$ cat src/rtl/mux_n_pkg.sv
// Shared constants and helpers for the N-channel registered mux.
// Round-robin search is used only when MUX_N_REG_ROUND_ROBIN_EN is defined.
package mux_n_pkg;

  localparam int DEF_WIDTH = 16;
  localparam int DEF_N     = 4;

  typedef enum logic {
    EMPTY = 1'b0,
    FULL  = 1'b1
  } out_state_e;

  // First set bit of req[n-1:0] at or above start, wrapping modulo n.
  function automatic logic [3:0] rr_next(
    input logic [15:0] req,
    input logic [3:0]  start,
    input int          n
  );
    logic [3:0] g;
    logic       found;
    int         idx;
    g     = '0;
    found = 1'b0;
    for (int k = 0; k < 16; k++) begin
      idx = (int'(start) + k) % n;
      if (k < n && !found && req[idx]) begin
        g     = 4'(idx);
        found = 1'b1;
      end
    end
    return g;
  endfunction

endpackage

$ cat src/rtl/mux_n_reg_if.sv
// Producer/consumer bundle for mux_n_reg.
// slave is the mux side, master the environment side.
interface mux_n_reg_if
  import mux_n_pkg::*;
#(
  parameter int WIDTH = DEF_WIDTH,
  parameter int N     = DEF_N
);

  localparam int SEL_W = $clog2(N);

  logic [N*WIDTH-1:0] in_data;
  logic [N-1:0]       in_valid;
  logic [N-1:0]       in_ready;
  logic [SEL_W-1:0]   sel;
  logic [WIDTH-1:0]   out_data;
  logic               out_valid;
  logic [SEL_W-1:0]   out_chan;
  logic               out_ready;

  modport slave (
    input  in_data,
    input  in_valid,
    output in_ready,
    input  sel,
    output out_data,
    output out_valid,
    output out_chan,
    input  out_ready
  );

  modport master (
    output in_data,
    output in_valid,
    input  in_ready,
    output sel,
    input  out_data,
    input  out_valid,
    input  out_chan,
    output out_ready
  );

endinterface

$ cat src/rtl/rr_arbiter.sv
// Round-robin grant with a pointer to the last served channel.
// Pointer moves only when the grant is consumed (advance).
module rr_arbiter
  import mux_n_pkg::*;
#(
  parameter int N     = DEF_N,
  parameter int SEL_W = $clog2(N)
) (
  input  logic             clk,
  input  logic             rst,
  input  logic [N-1:0]     req,
  input  logic             advance,
  output logic [SEL_W-1:0] grant,
  output logic             grant_valid
);

  logic [SEL_W-1:0] ptr;
  logic [SEL_W-1:0] start;

  assign start = (ptr == SEL_W'(N - 1)) ? '0 : ptr + 1'b1;
  assign grant = SEL_W'(rr_next(16'(req), 4'(start), N));
  assign grant_valid = |req;

  always_ff @(posedge clk or posedge rst) begin
    if (rst) begin
      ptr <= SEL_W'(N - 1);
    end else if (advance) begin
      ptr <= grant;
    end
  end

endmodule

$ cat src/rtl/mux_n_reg.sv
// N-channel registered mux with valid/ready on both sides.
// MUX_N_REG_ROUND_ROBIN_EN: round-robin grant instead of sel.
module mux_n_reg
  import mux_n_pkg::*;
#(
  parameter int WIDTH = DEF_WIDTH,
  parameter int N     = DEF_N
) (
  input logic         clk,
  input logic         rst,
  mux_n_reg_if.slave  bus
);

  localparam int SEL_W = $clog2(N);

  logic [SEL_W-1:0] grant;
  logic             grant_valid;
  logic             load;
  logic [WIDTH-1:0] sel_data;
  logic [WIDTH-1:0] data_q;
  logic [SEL_W-1:0] chan_q;
  out_state_e       state;

`ifdef MUX_N_REG_ROUND_ROBIN_EN
  rr_arbiter #(
    .N     (N),
    .SEL_W (SEL_W)
  ) u_arb (
    .clk         (clk),
    .rst         (rst),
    .req         (bus.in_valid),
    .advance     (load),
    .grant       (grant),
    .grant_valid (grant_valid)
  );

  logic unused_sel;
  assign unused_sel = ^bus.sel;
`else
  // Padding to 2**SEL_W makes out-of-range sel see no valid.
  logic [(1<<SEL_W)-1:0] valid_pad;

  always_comb begin
    valid_pad        = '0;
    valid_pad[N-1:0] = bus.in_valid;
  end

  assign grant       = bus.sel;
  assign grant_valid = valid_pad[bus.sel];
`endif

  assign load = !rst && grant_valid &&
                (state == EMPTY || bus.out_ready);

  always_comb begin
    sel_data = '0;
    for (int i = 0; i < N; i++) begin
      if (grant == SEL_W'(i)) begin
        sel_data = bus.in_data[i*WIDTH +: WIDTH];
      end
    end
  end

  always_comb begin
    bus.in_ready = '0;
    for (int i = 0; i < N; i++) begin
      if (load && grant == SEL_W'(i)) begin
        bus.in_ready[i] = 1'b1;
      end
    end
  end

  always_ff @(posedge clk or posedge rst) begin
    if (rst) begin
      state  <= EMPTY;
      data_q <= '0;
      chan_q <= '0;
    end else if (load) begin
      state  <= FULL;
      data_q <= sel_data;
      chan_q <= grant;
    end else if (bus.out_ready) begin
      state  <= EMPTY;
    end
  end

  assign bus.out_valid = (state == FULL);
  assign bus.out_data  = data_q;
  assign bus.out_chan  = chan_q;

endmodule

$ cat src/flat_wrapper.sv
// flat-port wrapper written by rule: the top's interface ports become plain ports
module mux_n_reg_flat import mux_n_pkg::*;
#(
  parameter int WIDTH = DEF_WIDTH,
  parameter int N     = DEF_N
)
  (clk, rst, bus_in_data, bus_in_valid, bus_in_ready, bus_sel, bus_out_data, bus_out_valid, bus_out_chan, bus_out_ready);
  mux_n_reg_if #(.WIDTH(WIDTH), .N(N)) bus_i ();
  input logic clk;
  input logic rst;
  input wire logic [$bits(bus_i.in_data)-1:0] bus_in_data;
  input wire logic [$bits(bus_i.in_valid)-1:0] bus_in_valid;
  output wire logic [$bits(bus_i.in_ready)-1:0] bus_in_ready;
  input wire logic [$bits(bus_i.sel)-1:0] bus_sel;
  output wire logic [$bits(bus_i.out_data)-1:0] bus_out_data;
  output wire logic [$bits(bus_i.out_valid)-1:0] bus_out_valid;
  output wire logic [$bits(bus_i.out_chan)-1:0] bus_out_chan;
  input wire logic [$bits(bus_i.out_ready)-1:0] bus_out_ready;
  assign bus_i.in_data = bus_in_data;
  assign bus_i.in_valid = bus_in_valid;
  assign bus_in_ready = bus_i.in_ready;
  assign bus_i.sel = bus_sel;
  assign bus_out_data = bus_i.out_data;
  assign bus_out_valid = bus_i.out_valid;
  assign bus_out_chan = bus_i.out_chan;
  assign bus_i.out_ready = bus_out_ready;
  mux_n_reg #(.WIDTH(WIDTH), .N(N)) u_core (.clk(clk), .rst(rst), .bus(bus_i));
endmodule
$ cat config.mk
export PLATFORM = asap7
export DESIGN_NAME = mux_n_reg_flat
export DESIGN_NICKNAME = d
export VERILOG_FILES = /design/src/rtl/mux_n_pkg.sv /design/src/rtl/mux_n_reg_if.sv /design/src/rtl/rr_arbiter.sv /design/src/rtl/mux_n_reg.sv /design/src/flat_wrapper.sv
export SDC_FILE = /design/constraint.sdc
export NUM_CORES = 1
export LEC_CHECK = 0
export ABC_AREA = 1
export BUFFER_PORTS_ARGS = -buffer_cell BUFx3_ASAP7_75t_R
export CELL_PAD_IN_SITES_DETAIL_PLACEMENT = 1
export CELL_PAD_IN_SITES_GLOBAL_PLACEMENT = 2
export CORE_MARGIN = 1
export CORE_UTILIZATION = 26
export CORNER = TC
export CTS_BUF_LIST = BUFx8_ASAP7_75t_R
export DETAILED_ROUTE_END_ITERATION = 10
export GPL_ROUTABILITY_DRIVEN = 0
export PLACE_DENSITY = 0.81
export SYNTH_ARGS = -nofsm -noshare
export SYNTH_HDL_FRONTEND = slang
export SYNTH_SLANG_ARGS = --single-unit
$ cat constraint.sdc
# times in ps, capacitances in fF
create_clock -name clk -period 240 [get_ports clk]
set_input_delay 48 -clock clk [delete_from_list [all_inputs] [get_ports clk]]
set_output_delay 48 -clock clk [all_outputs]
set_load 2 [all_outputs]
==> run metrics, run 1 <==
outcome=complete, but fails checks; violated checks=negative setup slack; # DRC=0; antenna-violating nets left=0; Crit Path Class=register to output port; total gr overflow=0; drt initial violations=38; HP Class=input port to register; hold_ws=27.7 ps; Power Total=406 uW; minimum clock period=273 ps; unrepaired setup endpoints after global routing=true; Die X=12.1 um; Worst setup SP type=register; Critical Path Fanout Max=5; clock slew at reported path FFs=15 ps; top-level I/O count=96; TritonCTS Buffers=3; final worst-path cycle share=1.14; Post-Route Utilization=0.401; count of pins over their slew limit=0; register area share after synthesis=0.272; adder-cell area share of the yosys netlist=0; post-synth top area cell=DFFASRHQNx1; post-synthesis simple-gate area fraction=0.308; P per Cell Area=10100 mW/mm^2; WP data arrival=225 ps; die footprint=146 um^2; first-pass GRT wire length=1170 um; via count=2275; largest net degree at the start of global routing=20; critical path required time=192 ps; synthesized area=26.5 um^2; wire per inst=1.72 um; initial core utilization=0.264; max cap viols=0; Detailed Route WL=731 um; top_reg_cell synth=DFFASRHQNx1; XOR/XNOR Fraction of Synth Area=0; vias per inst=5.35; diode count=0; Synth cell types=21; compound-gate portion of the synthesized area=0.306; Buffers on Ports=95; layout cell share with drive strength beyond 1=0.433; clock sink count=19; syn avg cell area=0.119 um^2; core region area=100 um^2; setup ws final=-33.0 ps; worst-skew pair later-pin latency=45 ps; H-tree depth=1; Detailed Place HPWL=631 um; Die H=12.1 um; vias in the first global route=2536; Layout area overhead=51.8%; relative slew slack=0.494; Synthesis Warnings=1; Post-synth top cells=AOI21x1 (47), NAND2x1 (41), INVx1 (27); CTS tree=built; type of element capturing the critical path=output port; TNS Setup=-160 ps; main combinational cell family by area after synthesis=simple AND/OR/NAND/NOR gates; max incr delay on CP=62 ps; min-delay src=bus_out_ready; top post-synthesis cells by area=DFFASRHQNx1 (27%), AOI21x1 (21%), NAND2x1 (14%); most frequent cell after synthesis=AOI21x1; total track usage=0.0627; Root Driver=BUFx8; f_max=3660 MHz; ordered list of cells on the worst path=INVx3, AO21x2, AOI21x1, AND2x4, BUFx6f; Worst path slowest cell=DFFASRHQNx1; ys async rst share=1.00; Synth Instances=222; worst reg2reg startpoint=u_core.bus.out_valid$_DFFE_PP0P_; final-stage net count=425; LEAKAGE=0.0328 uW; final setup vio count=8; hold violation count in the final report=0; VDD IR max=2410 uV; num rows=37; DRT Pass-1 Iters=3; Yosys reg bits=19; crit path from=u_core.bus.out_valid$_DFFE_PP0P_; worst-margin pin slew=162 ps; share of the synthesized area in the top cell type=0.272; CTS Buffer Depth=2; clk_skew=1.65 ps
critical path, delay by kind of cell, from the launching register on:
family / cells / cell delay [ps]
compound gates: 2 / 64
buf+inv: 2 / 25
flops: 1 / 62
simple gates: 1 / 27
layout by cell type, fill, tap and decap left out, types with 2 or more instances in the layout:
cell type,instances
AND2x4,5
INVx1,28
AND2x2,16
TIEHIx1,19
NOR3x1,3
AOI21x1,47
NOR2x2,2
OAI21x1,21
BUFx8,3
BUFx3,104
NAND2x1,39
DFFASRHQNx1,19
BUFx6f,13
NAND2x2,2
NOR2x1,21
path summary, 6_finish.rpt:
kind	end	slack (ps)	depth (start not counted)
min	u_core.bus.out_valid$_DFFE_PP0P_	28	3
max reg2reg	u_core.bus.out_data[2]$_DFFE_PP0P_	-8	7
min in group asynchronous	u_core.bus.out_data[7]$_DFFE_PP0P_	40	2
max in group asynchronous	u_core.bus.out_data[0]$_DFFE_PP0P_	171	2
max	bus_in_ready[0]	-33	5
min reg2reg	u_core.bus.out_data[2]$_DFFE_PP0P_	67	3
per-layer routing:
layer / vias up / wire length [um] / GRT usage
M1: 934 / - / -
M5: 0 / 70 / 0.0388
M7: - / 0 / 0
M4: 72 / 37 / 0.0122
M3: 123 / 356 / 0.130
M2: 1146 / 267 / 0.125
M6: 0 / 0 / 0
layout make-up:
type / count / area (um^2)
Clock buffer: 3 / 0.525
Clock inverter: 1 / 0.0437
Fill cell: 690 / 60.1
Inverter: 30 / 1.40
Multi-Input combinational cell: 159 / 16.7
Sequential cell: 19 / 7.20
Tap cell: 74 / 2.16
Tie cell: 19 / 0.831
Timing Repair Buffer: 120 / 11.4
report_power, final:
| part | switching, uW | internal, uW | total [uW] |
|---|---|---|---|
| clock | 31.4 | 43.3 | 74.7 |
| combinational | 114 | 102 | 216 |
| sequential | 6.25 | 109 | 116 |
| total | 151 | 255 | 406 |
cell families (layout without fill, tap and decap cells):
kind of cell,count (synthesis),in the layout
AND/OR/NAND/NOR,89,89
AO/OA/AOI/OAI,70,70
other,1,19
buffers and inverters,43,154
flip-flops,19,19
through the flow:
stage	std cells	area, um^2	setup slack [ps]
after global placement	417	38.7	-4.41
after detailed placement	417	38.7	-6.84
final	425	40.3	-33.0
after floorplan	240	27.5	-11.7
after CTS	423	39.8	-34.1
after global routing	425	40.3	-38.7
registers in the layout, indices dropped and copies added (netlist names):
| register | cells |
|---|---|
| u_core.bus.out_data | 16 |
| u_core.bus.out_valid | 1 |
| u_core.bus.out_chan | 2 |
repair_timing:
action                     4_1_cts  5_1_grt
resized for setup               13        4
pin swaps                        5        0
setup buffers                    2        1
hold buffers                     0        0
setup endpoints to repair        4       21
cloned                           0        2
No activity file was read; power rests on OpenSTA's default activity.
==> run 2: changes to the inputs <==
Settings changed: ABC_AREA 1 to default, CORE_UTILIZATION 26 to 24, PLACE_DENSITY 0.81 to 0.8.
==> run metrics, run 2 <==
max incr delay on CP=63 ps (was 62 ps); post-synth top area cell=DFFASRHQNx1 (unchanged); sink of the worst hold path=u_core.bus.out_valid$_DFFE_PP0P_ (unchanged); final setup vio count=4 (was 8); total track usage=0.0626 (was 0.0627); initial core utilization=0.246 (was 0.264); hold violation count in the final report=0 (unchanged); TritonCTS Buffers=3 (unchanged); final-stage net count=394 (was 425); diode count=0 (unchanged); HP Class=input port to register (unchanged); LEAKAGE=0.0273 uW (was 0.0328 uW); min-delay src=bus_out_ready (unchanged); Power Total=369 uW (was 406 uW); Yosys reg bits=19 (unchanged); cells on worst reg2reg path=4 (was 7); P per Cell Area=10400 mW/mm^2 (was 10100 mW/mm^2); worst reg2reg startpoint=u_core.bus.out_valid$_DFFE_PP0P_ (unchanged); Die X=11.9 um (was 12.1 um); wire per inst=1.80 um (was 1.72 um); Worst R2R Setup Slack=34 ps (was -8 ps); relative slew slack=0.696 (was 0.494); VDD IR max=2300 uV (was 2410 uV); Layout area overhead=51.3% (was 51.8%); Synth Instances=206 (was 222); syn avg cell area=0.114 um^2 (was 0.119 um^2); clock slew at reported path FFs=15 ps (about the same); TNS Setup=-47.3 ps (was -160 ps); CTS Buffer Depth=2 (unchanged); violated checks=negative setup slack (unchanged); vias in the first global route=2409 (was 2536); clk_skew=1.37 ps (was 1.65 ps); critical path required time=192 ps (about the same); Root Driver=BUFx8 (unchanged); largest net degree at the start of global routing=37 (was 20); Fillers=655 (was 690); Synthesis Warnings=1 (unchanged); layout cell share with drive strength beyond 1=0.472 (was 0.433); Largest register FFs=16 (unchanged); unrepaired setup endpoints after global routing=true (unchanged); die footprint=141 um^2 (was 146 um^2); first-pass GRT wire length=1120 um (was 1170 um); worst-skew pair later-pin latency=44 ps (was 45 ps); antenna-violating nets left=0 (unchanged); # DRC=0 (unchanged); max cap viols=0 (unchanged); synthesized area=23.5 um^2 (was 26.5 um^2); Worst setup SP type=register (unchanged); core region area=95.5 um^2 (was 100 um^2); type of element capturing the critical path=output port (unchanged); Synth cell types=22 (was 21); clock sink count=19 (unchanged); crit path from=u_core.bus.out_valid$_DFFE_PP0P_ (unchanged); commonest cells after routing, fill and taps aside=BUFx3 (103), INVx1 (54), NAND2x1 (33), OA211x2 (33) (was BUFx3 (104), AOI21x1 (47), NAND2x1 (39)); minimum clock period=255 ps (was 273 ps); Buffers on Ports=95 (unchanged); register area share after synthesis=0.307 (was 0.272); final worst-path cycle share=1.06 (was 1.14); Post-synth top cells=INVx1 (54), NAND2x1 (33), OA211x2 (33) (was AOI21x1 (47), NAND2x1 (41), INVx1 (27)); Crit Path Class=register to output port (unchanged); most frequent cell after synthesis=INVx1 (was AOI21x1); via count=2274 (was 2275); Worst path slowest cell=DFFASRHQNx1 (unchanged); total gr overflow=0 (unchanged); Critical Path Fanout Max=4 (was 5); outcome=complete, but fails checks (unchanged); Detailed Route WL=704 um (was 731 um); pre-CTS WS=-19.9 ps (was -6.84 ps); share of the synthesized area in the top cell type=0.307 (was 0.272); H-tree depth=1 (unchanged); Die H=11.9 um (was 12.1 um); f_max=3930 MHz (was 3660 MHz); WP data arrival=207 ps (was 225 ps); count of pins over their slew limit=0 (unchanged); hold path depth=2 (was 3); setup ws final=-14.5 ps (was -33.0 ps); DRT Pass-1 Iters=3 (unchanged); CTS tree=built (unchanged); Detailed Place HPWL=601 um (was 631 um); Worst R2R End=u_core.bus.out_chan[0]$_DFFE_PP0P_ (was u_core.bus.out_data[2]$_DFFE_PP0P_); worst-margin pin slew=97.3 ps (was 162 ps); drt initial violations=84 (was 38); hold_ws=13.5 ps (was 27.7 ps); num rows=36 (was 37); vias per inst=5.80 (was 5.35); hold buffer count at CTS=0 (unchanged); top post-synthesis cells by area=DFFASRHQNx1 (31%), OA211x2 (16%), NAND2x1 (12%) (was DFFASRHQNx1 (27%), AOI21x1 (21%), NAND2x1 (14%)); top-level I/O count=96 (unchanged); top_reg_cell synth=DFFASRHQNx1 (unchanged); ys async rst share=1.00 (unchanged); commonest non-fill, non-tap cell in the layout=BUFx3 (unchanged); ordered list of cells on the worst path=OAI21x1, NOR2x1, AND2x2, BUFx6f (was INVx3, AO21x2, AOI21x1, AND2x4, BUFx6f)
run 2: how the worst max path moves through the flow:
stage	to	slack (ps)	cells after the start
CTS	bus_in_ready[2]	-16	4
finish	bus_in_ready[2]	-15	4
detailed placement	u_core.bus.out_data[14]$_DFFE_PP0P_	-20	5
global placement	u_core.bus.out_data[14]$_DFFE_PP0P_	-15	5
global route	bus_in_ready[2]	-23	4
floorplan	u_core.bus.out_data[0]$_DFFE_PP0P_	-15	6
run 2: metal layers:
layer / wire, um / track usage / part of all wire
M5: 81 / 0.0368 / 0.12
M4: 47 / 0.0168 / 0.067
M7: 0 / 0 / 0
M2: 262 / 0.139 / 0.37
M6: 0 / 0 / 0
M3: 312 / 0.116 / 0.44
run 2: area by class of cell:
class                           instances  area, um^2  share of cell area
Multi-Input combinational cell        114        12.4               0.348
Timing Repair Buffer                  109        9.94               0.280
Sequential cell                        19        7.20               0.203
Tap cell                               72        2.10              0.0591
Inverter                               55        2.49              0.0702
Tie cell                               19       0.831              0.0234
Clock buffer                            3       0.525              0.0148
Clock inverter                          1      0.0437             0.00123
run 2: worst max-delay path, delay by kind of cell, from the launching register on:
kind                   cells  cell delay [ps]
AND/OR/NAND/NOR            2               50
flip-flops                 1               63
AO/OA/AOI/OAI              1               31
buffers and inverters      1               17
run 2: repair_timing:
action | in CTS | in global routing
endpoints found under the hold margin | 0 | 0
gates resized for setup | 1 | 0
endpoints found under the setup margin | 4 | 4
pin swaps | 3 | 0
setup buffers | 1 | 0
run 2: logic make-up (layout without fill, tap and decap cells):
kind of cell    Yosys count  in the layout  share of synthesized area
buf+inv                  72            168                      0.164
simple gates             59             59                      0.252
other cells               1             19                    0.00186
compound gates           55             55                      0.275
flops                    19             19                      0.307
run 2: per-stage QoR:
step / util / instances / instance area [um^2]
2_1_floorplan: - / 224 / 24.5
3_3_place_gp: 0.364 / 387 / 34.8
3_5_place_dp: 0.364 / 387 / 34.8
4_1_cts: 0.372 / 392 / 35.5
5_1_grt: 0.372 / 392 / 35.5
6_report: 0.372 / 392 / 35.5
run 2: power breakdown:
group,total [uW],switching (uW),internal [uW],leakage [uW]
sequential,128,17.7,111,0.00330
clock,72.7,29.4,43.3,0.000742
combinational,168,76.3,91.5,0.0232
